<file path="src/rtl/leg_mem_pkg.sv">
// Shared memory-access definitions for the byte-serial load/store paths.
package leg_mem_pkg;

   typedef enum logic [1:0] {
      MEM_SZ_BYTE,
      MEM_SZ_HALF,
      MEM_SZ_WORD,
      MEM_SZ_RSVD
   } mem_size_t;

   localparam int WORD_BYTES = 4;

   // The reserved encoding is treated as a full word.
   function automatic logic [2:0] size_to_bytes(input mem_size_t sz);
      logic [2:0] n;
      case (sz)
         MEM_SZ_BYTE: n = 3'd1;
         MEM_SZ_HALF: n = 3'd2;
         default:     n = 3'(WORD_BYTES);
      endcase
      return n;
   endfunction

endpackage

</file>
<file path="src/rtl/store_byte_sel.sv">
// Picks the byte of an n-byte big-endian value that goes out at position cnt (MSB first).
module store_byte_sel (
   input  logic [31:0] data_i,
   input  logic [2:0]  n_i,
   input  logic [1:0]  cnt_i,
   output logic [7:0]  byte_o
);

   logic [1:0] idx;
   logic [4:0] lsb;

   // Byte cnt of an n-byte value sits at byte lane n-1-cnt.
   assign idx    = 2'(n_i - 3'd1) - cnt_i;
   assign lsb    = {idx, 3'b000};
   assign byte_o = data_i[lsb +: 8];

endmodule

</file>
<file path="src/rtl/store_unit.sv">
// Serialises one byte/half/word store into big-endian byte writes.
// Optional STORE_ALIGN_CHECK_EN: misaligned or reserved-size stores complete with o_err and no writes.
module store_unit
   import leg_mem_pkg::*;
#(
   parameter int DATA_WIDTH = 8,
   parameter int ADDR_WIDTH = 32
) (
   input  logic                  i_clk,
   input  logic                  i_rst,
   input  logic                  i_req_valid,
   output logic                  o_req_ready,
   input  logic [ADDR_WIDTH-1:0] i_addr,
   input  logic [31:0]           i_data,
   input  logic [1:0]            i_size,
   output logic [ADDR_WIDTH-1:0] o_mem_addr,
   output logic [DATA_WIDTH-1:0] o_mem_data,
   output logic                  o_mem_we,
   output logic                  o_busy,
   output logic                  o_done,
   output logic                  o_err
);

   typedef enum logic [1:0] {
      ST_IDLE,
      ST_WRITE,
      ST_DONE
   } state_t;

   state_t                state_q, state_d;
   logic [1:0]            cnt_q, cnt_d;
   logic [ADDR_WIDTH-1:0] addr_q, addr_d;
   logic [31:0]           data_q, data_d;
   logic [2:0]            n_q, n_d;
   logic                  faulty;
   logic [7:0]            sel_byte;

`ifdef STORE_ALIGN_CHECK_EN
   logic err_q, err_d;

   always_comb begin
      faulty = 1'b0;
      case (mem_size_t'(i_size))
         MEM_SZ_HALF: faulty = i_addr[0];
         MEM_SZ_WORD: faulty = (i_addr[1:0] != 2'b00);
         MEM_SZ_RSVD: faulty = 1'b1;
         default:     faulty = 1'b0;
      endcase
   end

   always_ff @(posedge i_clk) begin
      if (i_rst) err_q <= 1'b0;
      else       err_q <= err_d;
   end

   assign o_err = (state_q == ST_DONE) && err_q;
`else
   assign faulty = 1'b0;
   assign o_err  = 1'b0;
`endif

   always_ff @(posedge i_clk) begin
      if (i_rst) begin
         state_q <= ST_IDLE;
         cnt_q   <= '0;
         addr_q  <= '0;
         data_q  <= '0;
         n_q     <= '0;
      end else begin
         state_q <= state_d;
         cnt_q   <= cnt_d;
         addr_q  <= addr_d;
         data_q  <= data_d;
         n_q     <= n_d;
      end
   end

   always_comb begin
      state_d     = state_q;
      cnt_d       = cnt_q;
      addr_d      = addr_q;
      data_d      = data_q;
      n_d         = n_q;
`ifdef STORE_ALIGN_CHECK_EN
      err_d       = err_q;
`endif
      o_req_ready = 1'b0;
      o_mem_we    = 1'b0;
      o_busy      = 1'b1;
      o_done      = 1'b0;
      case (state_q)
         ST_IDLE: begin
            o_req_ready = 1'b1;
            o_busy      = 1'b0;
            if (i_req_valid) begin
               addr_d  = i_addr;
               data_d  = i_data;
               n_d     = size_to_bytes(mem_size_t'(i_size));
               cnt_d   = '0;
`ifdef STORE_ALIGN_CHECK_EN
               err_d   = faulty;
`endif
               state_d = faulty ? ST_DONE : ST_WRITE;
            end
         end
         ST_WRITE: begin
            o_mem_we = 1'b1;
            if ({1'b0, cnt_q} == n_q - 3'd1) begin
               cnt_d   = '0;
               state_d = ST_DONE;
            end else begin
               cnt_d = cnt_q + 2'd1;
            end
         end
         ST_DONE: begin
            o_done  = 1'b1;
            state_d = ST_IDLE;
         end
         default: state_d = ST_IDLE;
      endcase
   end

   store_byte_sel u_byte_sel (
      .data_i (data_q),
      .n_i    (n_q),
      .cnt_i  (cnt_q),
      .byte_o (sel_byte)
   );

   // Address and data lines are held at zero outside write cycles.
   assign o_mem_addr = o_mem_we ? addr_q + ADDR_WIDTH'(cnt_q) : '0;
   assign o_mem_data = o_mem_we ? sel_byte : '0;

endmodule
</file>
<file path="config.mk">
export PLATFORM = asap7
export DESIGN_NAME = store_unit
export DESIGN_NICKNAME = d
export VERILOG_FILES = /design/src/rtl/leg_mem_pkg.sv /design/src/rtl/store_byte_sel.sv /design/src/rtl/store_unit.sv
export SDC_FILE = /design/constraint.sdc
export NUM_CORES = 1
export LEC_CHECK = 0
export ABC_AREA = 1
export BUFFER_PORTS_ARGS = -buffer_cell BUFx2_ASAP7_75t_R
export CAP_MARGIN = 40
export CORE_ASPECT_RATIO = 0.7
export CORE_MARGIN = 1
export CORE_UTILIZATION = 60
export CORNER = BC
export CTS_BUF_LIST = BUFx16f_ASAP7_75t_R
export DETAILED_ROUTE_END_ITERATION = 16
export PLACE_DENSITY_LB_ADDON = 0.05
export SLEW_MARGIN = 5
export SYNTH_ARGS = -nofsm -noshare
export SYNTH_HDL_FRONTEND = slang
export SYNTH_HIERARCHICAL = 1
export SYNTH_MINIMUM_KEEP_SIZE = 0
export SYNTH_SLANG_ARGS = --single-unit
</file>
<file path="constraint.sdc">
# times in ps, capacitances in fF
create_clock -name i_clk -period 370 [get_ports i_clk]
set_clock_uncertainty 5 [all_clocks]
set_input_delay 18.5 -clock i_clk [delete_from_list [all_inputs] [get_ports i_clk]]
set_output_delay 18.5 -clock i_clk [all_outputs]
set_load 10 [all_outputs]
</file>
==> results.md, run 1 <==
* Status: complete, no violations
* DRT Pass-1 Iters at 4
* Gr ovfl total at 0
* Min-delay src: i_addr[23]
* Yosys top cell area share at 30.7%
* Post-synth top area cell: DFFHQNx1
* Final hold violations at 0
* GRT Total Usage at between 10 and 15%
* Register Area at 20.7 µm²
* Routed wl M3 at 630 µm
* Yosys warns at 33
* Worst R2R Path Depth at 4
* Final Wtd Congestion at 0.556
* Die width at approximately 15 µm
* Skew-Pair Late Insertion Delay at ~37 ps
* Max_cap viols at 0
* Largest fanout on the critical path at 7
* RSZ-0062 raised after global routing: false
* Worst-Margin Slew at between 100 and 150 ps
* Worst path required time at 347 ps
* Routed vias at roughly 5400
* Clock transition at the registers of the reported paths at 9 ps
* Drt drc at 0
* Lkg Pwr at between 50 and 60 nW
* Fin crit period at ~360 ps
* Number of global-route vias before repair at ~5000
* Nets at roughly 800
* Num ports at about 110
* FF-to-FF End: addr_q[28]$_SDFFE_PP0P_
* Bufs on Longest Clock Path at 2
* Top sig layer: M5
* Final setup margin at 9.88 ps
* Cells after synthesis at roughly 570
* Most common cell after layout, fill and taps aside: BUFx2
* Type of element capturing the critical path: output pin
* Share of layout cells above drive strength 1 at between 40% and 50%
* CP arrival at 337 ps
* Final setup viols at 0
* First-pass GRT wire length at approximately 2300 µm
* CTS HTree Levels at 3
* Die H at roughly 11 µm
* Ant diodes at 0
* Post-synthesis sequential area ratio at slightly above 30%
* Pre-CTS WS at 47.6 ps
* Clk root buf: BUFx16f
* VDD IR-drop max at around 5.3 mV
* Ranking of synthesized cells by area: DFFHQNx1 (31%), OA21x2 (17%), NAND2x1 (12%)
* Async set-reset flop share out of synthesis at 0%
* Design Area, Final at a little over 80 µm²
* Post-synthesis cell type count at 32
* Routed wl M4 at around 160 µm
* First DRT Iteration DRCs at 94
* Max-slew headroom at a little under three fifths
* Pin count of the biggest net entering global routing at 54
* Most frequent cells in the layout: BUFx2 (176), OA21x2 (109), NAND2x1 (94), INVx1 (71), DFFHQNx1 (71)
* Synth Cell Area at just under 70 µm²
* Final period utilization at a little over nine tenths
* Wire per inst at 1.78 µm
* Area growth syn-to-layout at 23.1%
* Avg Inst Size Synth at between 0.1 and 0.15 µm²
* TritonCTS Sinks at between 70 and 80
* Hold EP: addr_q[23]$_SDFFE_PP0P_
* Pwr Density at 12200 mW/mm²
* FILL cells at ~560
* Startpoint Class: register
* Die ar. at roughly 160 µm²
* Hold WS at between 2 and 3 ps
* Final Slew Violations at 0
* Reg-to-reg slack, setup at ~140 ps
* FF+latch count, synth at just over 70
* Num CTS Buffers at 9
* Final ANT Viol Nets at 0
* Area of the multi-input gates at between 40 and 50 µm²
* Max Freq at between 2 and 3 GHz
* PortBufs at ~110
* # rows at 32
* Mapped Nets at around 640
* Wl on M2 at roughly 570 µm
* Post-DP Area at approximately 75 µm²
* Final TNS setup at 0 ps
* Worst reg2reg startpoint: state_q[1]$_SDFFE_PP0P_
* Initial Util at between 60 and 70%
* CP Class: register to output pin
* Synth Flop Type: DFFHQNx1
* Final wirelength at 1420 µm
* Vias per cell at 6.73
* Hold Path Depth at 3
* CORE AREA at around 110 µm²
* CTS tree: built
* Final HPWL DP at around 1000 µm
* Worst hold path class: primary input to register
synthesized netlist by cell type (all sizes together), types with 9 or more instances:
cell type    n
DFFHQN      71
OA211       16
NAND3        9
AOI21       16
NAND2      101
INV         71
AO21         9
OAI21       28
BUF         34
OA21       109
AND3        24
NOR2        58
AND2        10
cell families after synthesis:
kind of cell    share of synthesized area [%]
other cells                            0.0649
flops                                    30.7
simple gates                             30.5
buf+inv                                  8.93
xor+xnor                                 1.43
fa+ha+maj                               0.303
compound gates                           28.1
power by group:
group          leakage (nW)  internal [mW]  switching [mW]  total [mW]
Combinational          36.8          0.131           0.174       0.305
Sequential             11.4          0.330          0.0266       0.357
Clock                  3.08          0.224           0.126       0.350
repair_timing:
item	4_1_cts	5_1_grt
gates resized for setup	0	0
setup buffers	0	1
setup endpoints to repair	0	2
endpoints found under the hold margin	64	0
hold buffers	64	0
how the worst max path moves through the flow:
stage | start | endpoint | slack [ps] | cells past startpoint
4_1_cts | cnt_q[0]$_SDFFE_PP0P_ | o_mem_addr[25] | 9 | 10
5_1_grt | cnt_q[0]$_SDFFE_PP0P_ | o_mem_addr[25] | 0.7 | 10
2_1_floorplan | cnt_q[0]$_SDFFE_PP0P_ | o_mem_addr[23] | 86 | 11
3_5_place_dp | cnt_q[0]$_SDFFE_PP0P_ | o_mem_addr[25] | 48 | 10
3_3_place_gp | cnt_q[0]$_SDFFE_PP0P_ | o_mem_addr[25] | 54 | 10
6_report | cnt_q[0]$_SDFFE_PP0P_ | o_mem_addr[25] | 10 | 10
layout make-up:
class,count,share of cell area (%)
Multi-Input combinational cell,396,49.0
Sequential cell,71,25.0
Inverter,71,3.76
Clock inverter,5,0.334
Clock buffer,9,3.48
Timing Repair Buffer,182,16.2
Tap cell,64,2.25
Tie cell,1,0.0527
sequential cells by signal (all words and copies together), names as in the netlist:
name     cells
addr_q      32
data_q      32
n_q          3
state_q      2
cnt_q        2
critical path: stages (launching register included):
cell and delay, ps:
DFFHQNx1 56, NOR2x1 30, FAx1 35, NOR2x2 19, NAND2x2 23, NOR2x2 24
NAND2x2 28, NOR2x2 15, XOR2x2 29, NOR2x2 6, BUFx2 29
routing by layer:
metal / track usage (%) / up-vias
M7: 0 / -
M6: 0 / 0
M5: 3.33 / 0
M4: 4.09 / 75
M3: 20.0 / 341
M2: 26.7 / 2793
M1: - / 2166
through the flow:
step | power [mW] | util [%] | std cells
2_1_floorplan | 0.615 | - | 573
3_3_place_gp | 0.649 | 68.7 | 720
3_5_place_dp | 0.651 | 68.7 | 720
4_1_cts | 1.01 | 75.9 | 798
5_1_grt | 1.04 | 76.0 | 799
6_report | 1.01 | 76.0 | 799
No activity file was read; power rests on OpenSTA's default activity.
==> run 2: changes to the inputs <==
--- a/config.mk
+++ b/config.mk
@@ -8,12 +8,15 @@
 export ABC_AREA = 1
 export BUFFER_PORTS_ARGS = -buffer_cell BUFx2_ASAP7_75t_R
 export CAP_MARGIN = 40
+export CELL_PAD_IN_SITES_DETAIL_PLACEMENT = 1
+export CELL_PAD_IN_SITES_GLOBAL_PLACEMENT = 1
 export CORE_ASPECT_RATIO = 0.7
 export CORE_MARGIN = 1
-export CORE_UTILIZATION = 60
+export CORE_UTILIZATION = 46
 export CORNER = BC
 export CTS_BUF_LIST = BUFx16f_ASAP7_75t_R
 export DETAILED_ROUTE_END_ITERATION = 16
+export MAX_ROUTING_LAYER = M5
 export PLACE_DENSITY_LB_ADDON = 0.05
 export SLEW_MARGIN = 5
 export SYNTH_ARGS = -nofsm -noshare
==> run 2 against run 1 <==
- first-iteration DRC count grew 27%
- via count rose by 4.3%
- non-clock buffer count rose by 26
- wire length grew 17%
- register-to-register slack lost 9.8 ps
- sequential cell count unchanged
- combinational power increased by 3%
- die area rose by 25%
- global-route usage up 2.7 points
- worst hold slack got worse by 0.24 ps
- design area rose by 3.2%
- largest cell class unchanged
- highest routed layer unchanged
==> results.md, run 2 (synthesis gave the netlist of run 1 again) <==
* VDD IR-drop max at 4.83 mV (-9.7%)
* RSZ-0062 raised after global routing: false
* Final Wtd Congestion at 0.610 (+9.7%)
* Reg power frac at 33.5% (-1.8 points)
* Vias per cell at 6.70 (-0.44%)
* Clk root buf: BUFx16f
* Final setup margin at 21.0 ps (+11.1 ps)
* P_int at 716 µW (+4.5%)
* Lkg Pwr at 52.9 nW (+3.1%)
* Crit path max-delay cell type: DFFHQNx1
* PortBufs at 112 (unchanged)
* Share of layout cells above drive strength 1 at 50.9% (+2.0 points)
* TritonCTS Sinks at 71 (unchanged)
* CP cell instances: NOR2x1, FAx1, NOR2x2, NAND2x2, NOR2x2, NAND2x2, NOR2x2, XOR2x2, NOR2x2, BUFx2
* Number of global-route vias before repair at 5630 (+13%)
* CP startpoint: addr_q[0]$_SDFFE_PP0P_
* Max Freq at 2.87 GHz (+3.2%)
* First-pass GRT wire length at 2710 µm (+17%)
* Final period utilization at 94.3% (-3.0 points)
* Die H at 12.1 µm (+12%)
* CP arrival at 326 ps (-11 ps)
* CP most frequent cell: NOR2x2
* Area growth syn-to-layout at 27.0%
* CP top delay family: simple AND/OR/NAND/NOR gates
* Final TNS setup at 0 ps (unchanged)
* Power, Total at 1.06 mW (+4.9%)
* Bufs on Longest Clock Path at 2 (unchanged)
* First DRT Iteration DRCs at 119 (+27%)
* Post-CTS Resized at 0 (unchanged)
* DRT Pass-1 Iters at 4 (unchanged)
* Pin count of the biggest net entering global routing at 54 (unchanged)
* Num CTS Buffers at 9 (unchanged)
* Die ar. at 200 µm² (+25%)
* Gr ovfl total at 0 (unchanged)
* Final wirelength at 1670 µm (+17%)
* Drt drc at 0 (unchanged)
* Min-delay src: i_data[17]
* Max-slew headroom at 59.4% (+3.4 points)
* Worst-Margin Slew at 130 ps (-11.0 ps)
* Status: complete, no violations
* Largest regs: addr_q x32, data_q x32, n_q x3
* Wire per inst at 1.99 µm (+12%)
* Reg-to-reg slack, setup at 126 ps (-10 ps)
* GRT Total Usage at 13.7% (+2.7 points)
* Ant diodes at 0 (unchanged)
* Wl on M2 at 700 µm (+22%)
* Worst reg2reg startpoint: state_q[1]$_SDFFE_PP0P_
* Final setup viols at 0 (unchanged)
* Skew-Pair Late Insertion Delay at 38 ps (about the same)
* Final hold violations at 0 (unchanged)
* Num ports at 114 (unchanged)
* Worst hold path class: primary input to register
* Comb pwr share at 29.7% (-0.4 points)
* Final Slew Violations at 0 (unchanged)
* Pre-CTS WS at 62.4 ps (+14.8 ps)
* Max_cap viols at 0 (unchanged)
* CP Class: register to output pin
* CTS HTree Levels at 3 (unchanged)
* Type of element capturing the critical path: output pin
* Clock transition at the registers of the reported paths at 9 ps (about the same)
* Final HPWL DP at 1160 µm (+12%)
* Util after Layout at 59.4% (-17 points)
* Most common cell after layout, fill and taps aside: BUFx2
* # rows at 37 (+16%)
* Nets at 828 (+3.2%)
* Postcts setup bufs at 0 (unchanged)
* CP bufs+invs at 1 (unchanged)
* Fin crit period at 349 ps (-11.1 ps)
* Routed wl M4 at 142 µm (-10%)
* Die width at 16.5 µm (+12%)
* Routed wl M3 at 763 µm (+21%)
* Clk pwr share at 36.8% (+2.2 points)
* CORE AREA at 144 µm² (+32%)
* Routed vias at 5606 (+4.3%)
* P_sw at 346 µW (+5.8%)
* Startpoint Class: register
* CTS Hold Bufs at 90 (+41%)
* Initial Util at 46.8% (-15 points)
* Switching Share at 32.6% (+0.28 points)
* Largest fanout on the critical path at 7 (unchanged)
* Final ANT Viol Nets at 0 (unchanged)
* CTS tree: built
* Crit path largest cell delay at 44 ps (-12 ps)
* Most frequent cells in the layout: BUFx2 (202), OA21x2 (109), NAND2x1 (94), DFFHQNx1 (71), INVx1 (70)
* Pwr Density at 12400 mW/mm² (+1.6%)
* Worst path required time at 347 ps (about the same)
## run 2: routing by layer
metal	part of all wire, %	GRT usage (%)	vias up
M1	-	-	2220
M2	42	24.9	3020
M3	46	20.2	288
M4	8.5	3.80	78
M5	3.5	2.82	0
M6	0	-	0
M7	0	-	-
## run 2: power groups by stage
stage,clock network (mW),logic (mW),registers [mW]
5_1_grt,0.403,0.329,0.357
3_3_place_gp,0,0.291,0.362
6_report,0.391,0.315,0.356
2_1_floorplan,0,0.258,0.357
4_1_cts,0.393,0.315,0.356
3_5_place_dp,0,0.294,0.362
## run 2: final cells by class
cell class | count | area [µm²]
clock inverters | 6 | 0.394
fillers | 1171 | 58.4
clock buffers | 10 | 3.21
repair buffers | 208 | 15.4
tie cells | 1 | 0.0437
flip-flops and latches | 71 | 20.7
well taps | 74 | 2.16
inverters | 71 | 3.12
multi-input cells | 396 | 40.6
## run 2: through the flow
step / instance area [µm²] / hold slack [ps] / instances
CTS: 85.6 / 1.37 / 837
global placement: 75.5 / 30.5 / 731
floorplan: 67.4 / 19.1 / 573
finish: 85.6 / 2.68 / 837
global route: 85.6 / 1.48 / 837
detailed placement: 75.5 / 30.7 / 731
## run 2: final timing paths
kind	end	depth (start not counted)
worst min register to register	addr_q[0]$_SDFFE_PP0P_	2
worst max-delay path	o_mem_addr[25]	10
worst min-delay path	data_q[17]$_SDFFE_PP0P_	3
worst max register to register	data_q[28]$_SDFFE_PP0P_	4
## run 2: worst min-delay path, delay by kind of cell
kind                   cells  cell delay (ps)
buffers and inverters      2               22
AOI/OAI and AO/OA          1               15
==> run 3: changes to the inputs <==
--- a/config.mk
+++ b/config.mk
@@ -6,7 +6,7 @@
 export NUM_CORES = 1
 export LEC_CHECK = 0
 export ABC_AREA = 1
-export BUFFER_PORTS_ARGS = -buffer_cell BUFx2_ASAP7_75t_R
+export BUFFER_PORTS_ARGS = -buffer_cell BUFx4_ASAP7_75t_R
 export CAP_MARGIN = 40
 export CELL_PAD_IN_SITES_DETAIL_PLACEMENT = 1
 export CELL_PAD_IN_SITES_GLOBAL_PLACEMENT = 1
@@ -16,7 +16,6 @@
 export CORNER = BC
 export CTS_BUF_LIST = BUFx16f_ASAP7_75t_R
 export DETAILED_ROUTE_END_ITERATION = 16
-export MAX_ROUTING_LAYER = M5
 export PLACE_DENSITY_LB_ADDON = 0.05
 export SLEW_MARGIN = 5
 export SYNTH_ARGS = -nofsm -noshare
==> run 3 against run 2 <==
- via count fell by 5.2%
- power increased by 4.8%
- design area is 0.92% higher
- largest cell class unchanged
- final cell count decreased by 4.9%
- critical path depth unchanged
- highest routed layer unchanged
- fmax is 0.77% higher
- sequential cell count stayed put
- largest power group unchanged
- register-to-register slack got worse by 2 ps
- clock power grew 11%
- critical endpoint unchanged
==> results.md, run 3 (synthesis gave the netlist of run 1 again) <==
* Die H at 12.1 µm (unchanged)
* RSZ-0062 raised after global routing: false
* Worst-Margin Slew at 167 ps (+36.9 ps)
* Post-DP Area at 78.6 µm² (+4.2%)
* Clock transition at the registers of the reported paths at 9 ps (about the same)
* Vias per cell at 6.67 (-0.34%)
* Number of global-route vias before repair at 5335 (-5.2%)
* Ant diodes at 0 (unchanged)
* Most frequent cells in the layout: BUFx4 (112), OA21x2 (109), NAND2x1 (94), DFFHQNx1 (71), INVx1 (70)
* CP arrival at 323 ps (-3 ps)
* Largest fanout on the critical path at 7 (unchanged)
* Startpoint Class: register
* Initial Util at 46.8% (unchanged)
* Pwr Density at 12900 mW/mm² (+3.8%)
* Util after Layout at 60.0% (+0.55 points)
* Final ANT Viol Nets at 0 (unchanged)
* Pin count of the biggest net entering global routing at 62 (+15%)
* Share of layout cells above drive strength 1 at 48.1% (-2.8 points)
* Max_cap viols at 0 (unchanged)
* DRT Pass-1 Iters at 4 (unchanged)
* Pre-CTS WS at 63.9 ps (+1.41 ps)
* Num CTS Buffers at 9 (unchanged)
* Final setup viols at 0 (unchanged)
* Design Area, Final at 86.4 µm² (+0.92%)
* Power, Total at 1.11 mW (+4.8%)
* # rows at 37 (unchanged)
* Final setup margin at 23.6 ps (+2.68 ps)
* CP Class: register to output pin
* Hold WS at 2.25 ps (-0.427 ps)
* CORE AREA at 144 µm² (unchanged)
* Die ar. at 200 µm² (unchanged)
* TritonCTS Sinks at 71 (unchanged)
* Nets at 788 (-4.8%)
* First DRT Iteration DRCs at 97 (-18%)
* Final hold violations at 0 (unchanged)
* Max-slew headroom at 47.9% (-12 points)
* PortBufs at 112 (unchanged)
* Final wirelength at 1610 µm (-3.4%)
* Die width at 16.5 µm (unchanged)
* Final period utilization at 93.6% (-0.72 points)
* Top sig layer: M5
* Lkg Pwr at 55.4 nW (+4.8%)
* Fin crit period at 346 ps (-2.68 ps)
* Dpl cells at 730 (-0.14%)
* Final Wtd Congestion at 0.553 (-9.5%)
* Drt drc at 0 (unchanged)
* Bufs on Longest Clock Path at 2 (unchanged)
* Type of element capturing the critical path: output pin
* Routed vias at 5313 (-5.2%)
* GRT Total Usage at 10.2% (-3.5 points)
* Area growth syn-to-layout at 28.2%
* Largest regs: addr_q x32, data_q x32, n_q x3
* CTS HTree Levels at 3 (unchanged)
* Num ports at 114 (unchanged)
* Status: complete, no violations
* Worst path required time at 347 ps (about the same)
* Wire per inst at 2.02 µm (+1.6%)
* First-pass GRT wire length at 2630 µm (-3.0%)
* Clk root buf: BUFx16f
* Skew-Pair Late Insertion Delay at 38 ps (about the same)
* Final HPWL DP at 1160 µm (-0.46%)
* Cell Count, Final, Fillers Out at 796 (-4.9%)
* Final Slew Violations at 0 (unchanged)
* Routed wl M4 at 133 µm (-6.3%)
* Max Freq at 2.89 GHz (+0.77%)
* Routed wl M3 at 724 µm (-5.1%)
* Final TNS setup at 0 ps (unchanged)
* VDD IR-drop max at 4.99 mV (+3.4%)
* Worst hold path class: primary input to register
* Wl on M2 at 691 µm (-1.3%)
* Gr ovfl total at 0 (unchanged)
* Most common cell after layout, fill and taps aside: BUFx4
* CTS tree: built
run 3: cell types whose count changed in the layout (fill, tap and decap cells not counted):
cell,delta
BUFx16f,+2
BUFx2,-151
BUFx3,-1
BUFx4,+112
INVx2,-2
INVx3,-1
run 3: final cells by class:
class                   count  area, µm²
tie cells                   1     0.0437
fillers                  1132       57.6
clock buffers              12       3.85
flip-flops and latches     71       20.7
repair buffers            168       15.7
well taps                  74       2.16
clock inverters             3      0.204
inverters                  71       3.12
multi-input cells         396       40.6
run 3: worst paths after layout:
path,startpoint,end,slack (ps),depth (start not counted)
max,addr_q[0]$_SDFFE_PP0P_,o_mem_addr[25],24,10
min,i_addr[4],addr_q[4]$_SDFFE_PP0P_,2,2
max reg2reg,state_q[1]$_SDFFE_PP0P_,addr_q[28]$_SDFFE_PP0P_,124,4
min reg2reg,addr_q[0]$_SDFFE_PP0P_,addr_q[0]$_SDFFE_PP0P_,47,2
run 3: what timing repair did:
action | in CTS | in global routing
resized for setup | 0 | 0
hold buffers | 51 | 0
setup buffers | 0 | 0
hold endpoints to repair | 51 | 0
run 3: power breakdown:
| group | internal, mW | switching [mW] |
|---|---|---|
| logic | 0.145 | 0.176 |
| registers | 0.330 | 0.0258 |
| clock network | 0.296 | 0.138 |
| total | 0.771 | 0.341 |
run 3: layer usage:
| metal | vias to the layer above | GRT usage [%] |
|---|---|---|
| M7 | - | 0 |
| M6 | 0 | 0 |
| M5 | 0 | 2.71 |
| M4 | 68 | 3.80 |
| M3 | 249 | 19.2 |
| M2 | 2857 | 24.4 |
| M1 | 2139 | - |
run 3: critical path, cell delays in order, from the launching register on:
cell	delay, ps
DFFHQNx1	44
NOR2x1	24
FAx1	37
NOR2x2	19
NAND2x2	23
NOR2x2	24
NAND2x2	28
NOR2x2	15
XOR2x2	28
NOR2x2	7
BUFx4	30
